`src/rtl/spi_bus_arbiter.sv`:
```
// Two-master whole-transaction arbiter in front of the SPI controller handshake port.
// Define SPI_BUS_ARB_STICKY_EN to let an owner keep the grant across back-to-back transactions.
module spi_bus_arbiter #(
  parameter int HOLD_CYCLES = 4,
  parameter int MAX_BURST   = 64
) (
  input  logic        clk_i,
  input  logic        rst_i,
  input  logic        m0_rd_i,
  input  logic        m0_wr_i,
  input  logic [31:0] m0_addr_i,
  input  logic [31:0] m0_data_i,
  output logic        m0_ready_o,
  output logic [31:0] m0_data_o,
  input  logic        m1_rd_i,
  input  logic        m1_wr_i,
  input  logic [31:0] m1_addr_i,
  input  logic [31:0] m1_data_i,
  output logic        m1_ready_o,
  output logic [31:0] m1_data_o,
  output logic        bus_hs_rd_o,
  output logic        bus_hs_wr_o,
  output logic [31:0] bus_hs_addr_o,
  output logic [31:0] bus_hs_data_o,
  input  logic        bus_hs_ready_i,
  input  logic [31:0] bus_hs_data_i
);

  typedef enum logic [1:0] {
    IDLE = 2'd0,
    BUSY = 2'd1,
    HOLD = 2'd2
  } state_t;

  if (HOLD_CYCLES < 1 || HOLD_CYCLES > 15) begin : g_hold_range
    $error("spi_bus_arbiter: HOLD_CYCLES must be 1..15");
  end
  if (MAX_BURST < 1 || MAX_BURST > 255) begin : g_burst_range
    $error("spi_bus_arbiter: MAX_BURST must be 1..255");
  end

  state_t state;
  logic   owner;
  logic   last_owner;
  logic   m0_req;
  logic   m1_req;
  logic   owner_req;

`ifdef SPI_BUS_ARB_STICKY_EN
  logic [3:0] hold_cnt;
  logic [7:0] burst_cnt;
  logic [8:0] burst_next;

  assign burst_next = {1'b0, burst_cnt} + 9'd1;
`endif

  assign m0_req    = m0_rd_i | m0_wr_i;
  assign m1_req    = m1_rd_i | m1_wr_i;
  assign owner_req = owner ? m1_req : m0_req;

  // Only the owner sees the bus, and only while a transaction is in flight; wr beats rd.
  always_comb begin
    bus_hs_rd_o   = 1'b0;
    bus_hs_wr_o   = 1'b0;
    bus_hs_addr_o = '0;
    bus_hs_data_o = '0;
    m0_ready_o    = 1'b0;
    m0_data_o     = '0;
    m1_ready_o    = 1'b0;
    m1_data_o     = '0;
    if (state == BUSY) begin
      if (owner) begin
        bus_hs_wr_o   = m1_wr_i;
        bus_hs_rd_o   = m1_rd_i & ~m1_wr_i;
        bus_hs_addr_o = m1_addr_i;
        bus_hs_data_o = m1_data_i;
        m1_ready_o    = bus_hs_ready_i;
        m1_data_o     = bus_hs_data_i;
      end else begin
        bus_hs_wr_o   = m0_wr_i;
        bus_hs_rd_o   = m0_rd_i & ~m0_wr_i;
        bus_hs_addr_o = m0_addr_i;
        bus_hs_data_o = m0_data_i;
        m0_ready_o    = bus_hs_ready_i;
        m0_data_o     = bus_hs_data_i;
      end
    end
  end

  always_ff @(posedge clk_i or negedge rst_i) begin
    if (!rst_i) begin
      state      <= IDLE;
      owner      <= 1'b0;
      last_owner <= 1'b1;
`ifdef SPI_BUS_ARB_STICKY_EN
      hold_cnt   <= '0;
      burst_cnt  <= '0;
`endif
    end else begin
      case (state)
        IDLE: begin
          if (m0_req || m1_req) begin
            owner <= (m0_req && m1_req) ? ~last_owner : m1_req;
            state <= BUSY;
`ifdef SPI_BUS_ARB_STICKY_EN
            burst_cnt <= '0;
`endif
          end
        end
        BUSY: begin
          if (bus_hs_ready_i) begin
`ifdef SPI_BUS_ARB_STICKY_EN
            burst_cnt <= burst_next[7:0];
            if (burst_next < 9'(MAX_BURST)) begin
              state    <= HOLD;
              hold_cnt <= '0;
            end else begin
              state      <= IDLE;
              last_owner <= owner;
            end
`else
            state      <= IDLE;
            last_owner <= owner;
`endif
          end else if (!owner_req) begin
            // Owner abandoned its request mid-transaction: release without a ready.
            state      <= IDLE;
            last_owner <= owner;
          end
        end
        HOLD: begin
`ifdef SPI_BUS_ARB_STICKY_EN
          if (owner_req) begin
            state <= BUSY;
          end else begin
            hold_cnt <= hold_cnt + 4'd1;
            if (hold_cnt == 4'(HOLD_CYCLES - 1)) begin
              state      <= IDLE;
              last_owner <= owner;
            end
          end
`else
          state <= IDLE;
`endif
        end
        default: state <= IDLE;
      endcase
    end
  end

endmodule

```
`config.mk`:
```
export PLATFORM = ihp-sg13g2
export DESIGN_NAME = spi_bus_arbiter
export DESIGN_NICKNAME = d
export VERILOG_FILES = /design/src/rtl/spi_bus_arbiter.sv
export SDC_FILE = /design/constraint.sdc
export NUM_CORES = 1
export LEC_CHECK = 0
export CAP_MARGIN = 10
export CORE_MARGIN = 24
export CORE_UTILIZATION = 40
export DETAILED_ROUTE_END_ITERATION = 7
export DONT_BUFFER_PORTS = 1
export GPL_TIMING_DRIVEN = 1
export PLACE_DENSITY_LB_ADDON = 0.05
export SLEW_MARGIN = 10
export SYNTH_ARGS = -nofsm -noshare
export SYNTH_HDL_FRONTEND = slang
export SYNTH_SLANG_ARGS = --single-unit
```
`constraint.sdc`:
```
create_clock -name clk_i -period 1.41 [get_ports clk_i]
set_clock_uncertainty 0.2 [all_clocks]
set_input_delay 0.282 -clock clk_i [delete_from_list [all_inputs] [get_ports clk_i]]
set_output_delay 0.282 -clock clk_i [all_outputs]
set_load 0.05 [all_outputs]
```
# ---- After elaboration in Yosys (flattened, before gate mapping)
# Index checks and enable logic that the tools add are counted.
dict set report word_totals {
  ff_bits 4
  word_cells 44
  input_bits 167
}
dict set report classes {
  reduce_logical 6
  n_bitwise 7
  n_eq_ne 4
  muxes 24
}
# op count
set ops {}
lappend ops {{32-bit 2-to-1 mux} 8}
lappend ops {{1-bit 2-to-1 mux} 12}
lappend ops {{2-bit 2-to-1 mux} 3}
lappend ops {{2-bit AND reduction} 3}
lappend ops {{2-bit inequality test, second input constant} 2}
lappend ops {{2-bit one-hot mux with 2 select lines} 1}
lappend ops {{3-bit inequality test, second input constant} 1}
lappend ops {{1-bit inverter} 3}
lappend ops {{1-bit bitwise AND} 2}
lappend ops {{2-bit by 1-bit equality test with 1-bit output, second input constant} 1}
lappend ops {{2-bit zero test} 1}
lappend ops {{1-bit OR} 2}
lappend ops {{1-bit logical AND} 1}
lappend ops {{1-bit logical OR} 1}

# ---- Logic depth before layout (Yosys ltp)
# Gate-level depths: netlist (run 1).
dict set report depth {
  ltp_word 5
  mapped_depth 6
  depth_no_buf 3
}

# ---- Worst setup path after synthesis (run 1)
# No wires, ideal clock.
dict set report synth_timing {
  kind {register to output}
  start {register owner}
  end {output port bus_hs_rd_o}
  path_stages_with_launch 7
  path_slack_ps 138
  required_ps 928
  n_path_buf 3
  t_arrival_ps 790
  cell_sequence {dfrbpq_1 -> buf_16 -> buf_16 -> buf_16 -> nand3b_1 -> o21ai_1 -> and2_1}
}
dict set report synth_via {
  elab_chain_len 2
}
# element line
set synth_lines {}
lappend synth_lines {{start, declared} 43} ;# logic owner;
lappend synth_lines {{start signal, assigned} 103} ;# owner <= (m0_req && m1_req) ? ~last_owner : m1_req;
lappend synth_lines {{1-bit 2-to-1 mux} 72} ;# if (owner) begin
lappend synth_lines {{1-bit 2-to-1 mux} 71} ;# if (state == BUSY) begin
lappend synth_lines {{end, declared} 21} ;# output logic bus_hs_rd_o,
# Every way passes these cells.

# ---- Final worst setup path (run 1)
dict set report layout_timing {
  start {register owner}
  end {output port bus_hs_data_o[31]}
}
dict set report layout_via {
  elab_chain_len 2
}
# element line
set layout_lines {}
lappend layout_lines {{32-bit 2-to-1 mux} 72}
lappend layout_lines {{32-bit 2-to-1 mux} 71}
lappend layout_lines {{end, declared} 24} ;# output logic [31:0] bus_hs_data_o,
# Every way passes these cells.

==> results of run 1 <==
==> stage by stage <==
stage | hold slack, ps | total power (uW) | instance area (um^2)
after floorplan | 102 | 3940 | 3250
after global placement | 113 | 6420 | 6320
after detailed placement | 140 | 6550 | 6320
after CTS | 21.1 | 7190 | 6810
after global routing | 11.6 | 7920 | 7110
final | 19.6 | 7670 | 7110
==> layer usage <==
| metal | up-vias | track usage, % | wire length [um] |
|---|---|---|---|
| Metal1 | 1126 | - | - |
| Metal4 | 0 | 0 | 584 |
| Metal2 | 1204 | 32.8 | 11200 |
| Metal5 | - | 0 | 0 |
| Metal3 | 82 | 16.2 | 7340 |
==> cells by family after synthesis <==
| group | share of synthesized area, % |
|---|---|
| and+or+nand+nor | 40.4 |
| muxes | 36.8 |
| buffers and inverters | 16.2 |
| AOI/OAI and AO/OA | 2.12 |
| DFF | 4.53 |
==> critical path, stage by stage (launching register included) <==
cell and delay [ps]:
dfrbpq_2 200, buf_8 80, buf_1 190, mux2_2 230, and2_1 110, buf_8 100
==> state kept, by name, indices dropped and copies added, names as in the netlist <==
register and cells:
owner 1, state 1, last_owner 1
==> cells in the mapped netlist <==
| master | n |
|---|---|
| buf_1 | 5 |
| a22oi_1 | 1 |
| buf_2 | 2 |
| dfrbpq_1 | 3 |
| a21o_1 | 1 |
| o21ai_1 | 5 |
| or2_1 | 1 |
| nor2b_2 | 1 |
| buf_16 | 3 |
| nand2b_1 | 2 |
| nand3_1 | 1 |
| and2_1 | 134 |
| nand3b_1 | 2 |
| mux2_1 | 57 |
| buf_8 | 14 |
| inv_1 | 1 |
| nor2_1 | 3 |
| mux2_2 | 8 |
==> repair_timing <==
item | CTS | global route
hold buffers | 0 | 0
resized for setup | 40 | 38
setup buffers | 18 | 8
gates cloned | 0 | 0
pin swaps | 50 | 20
endpoints found under the setup margin | 118 | 121
endpoints found under the hold margin | 0 | 0
==> worst paths after layout <==
| check | startpoint | endpoint | slack [ps] | cells past startpoint |
|---|---|---|---|---|
| max in group asynchronous | rst_i | last_owner | 970 | 0 |
| min in group clk_i | bus_hs_ready_i | state[0] | 90 | 2 |
| worst max-delay path | owner | bus_hs_data_o[31] | -140 | 5 |
| worst min-delay path | rst_i | state[0] | 20 | 0 |
| worst min register to register | last_owner | owner | 160 | 2 |
| worst max register to register | owner | state[0] | 270 | 7 |
==> area by class of cell <==
class | instances | area, um^2 | share of cell area (%)
inverter | 1 | 5.44 | 0.0765
multi-input combinational | 216 | 2610 | 36.6
clock inverter | 1 | 5.44 | 0.0765
timing repair buffer | 189 | 4300 | 60.5
sequential | 3 | 151 | 2.12
clock buffer | 3 | 43.5 | 0.612
==> power breakdown <==
part	internal, uW	switching (uW)
registers	166	26.2
logic	4010	3350
clock network	79.4	34.9
==> metrics, run 1 <==
Die Span X 138 um; setup TNS -9440 ps; Fillers 188; syn nets roughly 410; drt pass-1 iters 4; CTS Buf Count 3; Layout Cells excl Fill 413; DP HPWL ~16,000 um; antenna violations before repair 0; final setup violation count between 100 and 150; port buffer count 0; Total Nets Final ~580; CTS tree done; gpl congestion between 0.6 and 0.7; leading cell type in the layout, fill and taps excluded buf_8; Mapped Area around 3200 um^2; Hold Fails Final Rpt 0; syn avg cell area between 10 and 15 um^2; violated checks setup timing; Post-Synthesis Cells roughly 240; drt drc 0; Synth Register Bits 3; antenna diode count 0; min Tclk post-route around 1500 ps; first-pass GRT wire length roughly 23,000 um; Cell variety after synth 18; Worst VDD drop around 0.013 V; DRT Wirelength 19,100 um; DRT antenna net count 0; P_leak approximately 0.19 uW; leading area contributor after synthesis and2_1; worst skew pair latency roughly 160 ps; max_slew headroom about nine tenths; gr ovfl total 0; clk slew on worst S/H paths roughly 30 ps; die height about 140 um; post-layout util approximately nine tenths; die area 19,100 um^2; top post-synthesis cells by area and2_1, mux2_1, buf_8, mux2_2, dfrbpq_1; core area about 8000 um^2; clk buf depth 2; Clock Tree Root buf_4; CP startpoint kind flop; WL/cell between 40 and 50 um; CP endpoint kind output pin; Layout area overhead 119%; PwrDens between 1000 and 1500 nW/um^2; First DRT Iteration DRCs 192; Row Count 23; data required time of the worst path 930 ps; Num Clock Sinks 3; worst slack, placed -99.8 ps; I/O Pins roughly 300; drt via density just under 6; via count 2,412; fin. max-slew vios 0; H-tree depth 1; placed insts between 300 and 400; CP arrival between 1000 and 1500 ps; RSZ-0062 raised after global routing true; register area share after synthesis 4.53%; largest net degree at the start of global routing 9; Ys Warns 1; status complete, but fails checks; hold crit path type in2async; crit path max fanout 7; share of layout cells above drive strength 1 49.6%; Yosys top cell area share between 30% and 40%; max-capacitance violation count 0; Final Cycle Share 110%; Crit Path Category reg2out; vias in the first global route between 2,000 and 2,500; # Taps 0; fin worst setup slack -139 ps; fmax 0.645 GHz; Initial Util 41.6%; GR Util All Layers a little under an eighth; pins over their fanout limit 0; worst slew pin tran roughly 250 ps; commonest non-fill, non-tap cells in the layout buf_8, and2_1, mux2_1
Power figures use the tool's default switching activity.
==> run 2, diff against run 1 <==
- BUFFER_PORTS_ARGS: not set -> -buffer_cell sg13g2_buf_2
- CORE_UTILIZATION: 40 -> 34
- DONT_BUFFER_PORTS: 1 -> not set
==> run 2 against run 1 <==
- largest power group unchanged
- critical path type unchanged
- critical endpoint is now m1_data_o[28]
- via count up 16%
- the run still ends with setup timing unresolved
- combinational power down 14%
- global-route usage shrank 1.1 points
- cell count increased by 38%
- die area rose by 11%
- sequential power is essentially flat
==> metrics, run 2 (synthesis gave the netlist of run 1 again) <==
CP startpoint kind flop; final setup violation count 35; die area between 20,000 and 25,000 um^2; P_leak between 0.2 and 0.25 uW; reg-to-reg slack, setup between 300 and 400 ps; violated checks setup timing; CP endpoint kind output pin; port buffer count just under 300; core area about 9200 um^2; Metal2 WL about 11,000 um; largest net degree at the start of global routing 9; GR Util All Layers a little over a tenth; CP arrival about 960 ps; gpl congestion roughly 0.64; Fillers ~340; PwrDens around 870 nW/um^2; Reg-to-Reg Start owner; Crit Path Category reg2out; CTS tree done; multi-input logic area about 2600 um^2; Total Nets Final roughly 740; end of the worst register-to-register path state[0]; # Taps 0; RSZ-0062 raised after global routing true; status complete, but fails checks; clk buf depth 2; DR WL Metal3 ~7700 um; worst slew pin tran 201 ps; Initial Util a little over a third; CTS Buf Count 3; hold crit path type in2async; switching power around 3200 uW; fin worst setup slack -31.5 ps; antenna violations before repair 0; vias in the first global route between 2,000 and 3,000; Top Metal Used Metal4; drt pass-1 iters 4; placed insts roughly 560; clk slew on worst S/H paths about 30 ps; DRT Wirelength about 19,000 um; share of layout cells above drive strength 1 a little over three fifths; max-capacitance violation count 0; first-pass GRT wire length about 24,000 um; fmax 0.694 GHz; fin. max-slew vios 0; worst skew pair latency ~160 ps; Register Area 151 um^2; Num Clock Sinks 3; min Tclk post-route 1440 ps; Layout area overhead 135%; via count around 2,800; antenna diode count 0; drt drc 0; Pint 3450 uW; drt via density about 5; pins over their fanout limit 0; Hold Fails Final Rpt 0; Clock power frac 1.7%; final hold slack approximately 110 ps; DRT antenna net count 0; Flop pwr share under 10%; crit path max fanout 8; WL/cell 33.0 um; Design Power around 6600 uW; gr ovfl total 0; sw frac around half; setup TNS -418 ps; Layout Cells excl Fill 570; Comb pwr share 95.4%; Final Cycle Share 102%; Worst VDD drop 0.00978 V; commonest non-fill, non-tap cells in the layout buf_2, and2_1, buf_8; leading cell type in the layout, fill and taps excluded buf_2; data required time of the worst path about 930 ps; I/O Pins 299; DR WL Metal4 approximately 240 um; die height 146 um; r2r worst-path depth 7; Clock Tree Root buf_4; H-tree depth 1; Row Count 25; top flop regs last_owner: 1 flops, owner: 1 flops, state: 1 flops; First DRT Iteration DRCs around 190; post-layout util around 83%; DP HPWL between 10,000 and 15,000 um; Die Span X 146 um; max_slew headroom about nine tenths
-- run 2: area by class of cell --
cell class	instances	share of cell area [%]
Clock buffer	3	0.571
Multi-Input combinational cell	216	34.0
Clock inverter	1	0.0714
Inverter	1	0.0714
Timing Repair Buffer	346	63.4
Sequential cell	3	1.97
-- run 2: stage by stage --
| stage | area (um^2) | setup slack, ps |
|---|---|---|
| final | 7630 | -31.5 |
| after floorplan | 3250 | 138 |
| after CTS | 7070 | -24.0 |
| after global placement | 5870 | 15.0 |
| after detailed placement | 5870 | -7.41 |
| after global routing | 7630 | -89.0 |
-- run 2: worst max-delay path: stages, from the launching register on --
cell and delay, ps:
dfrbpq_2 210, buf_8 80, and2_2 120, buf_8 100, buf_16 80, and2_1 110
buf_8 100
-- run 2: routing by layer --
layer   up-vias  GRT usage (%)
Metal5        -              0
Metal4        0              0
Metal3       49           15.5
Metal2     1307           28.3
Metal1     1443              -
-- run 2: worst max path at each step --
stage / startpoint / to / cells after the start
floorplan: owner / bus_hs_rd_o / 6
global placement: owner / bus_hs_addr_o[22] / 5
detailed placement: owner / bus_hs_addr_o[22] / 5
CTS: owner / bus_hs_addr_o[22] / 5
global route: owner / m1_data_o[28] / 6
finish: owner / m1_data_o[28] / 6
-- run 2: timing repair --
item	4_1_cts	5_1_grt
setup endpoints to repair	124	129
resized for setup	172	77
hold buffers	0	0
cloned	0	0
pin swaps	20	25
setup buffers	6	1
-- run 2: power by group through the flow --
stage	Combinational [uW]	Sequential, uW	Clock [uW]
after global placement	4710	179	0
after CTS	5750	188	112
final	6330	190	112
after detailed placement	4740	181	0
after floorplan	3760	178	0
after global routing	6580	193	121
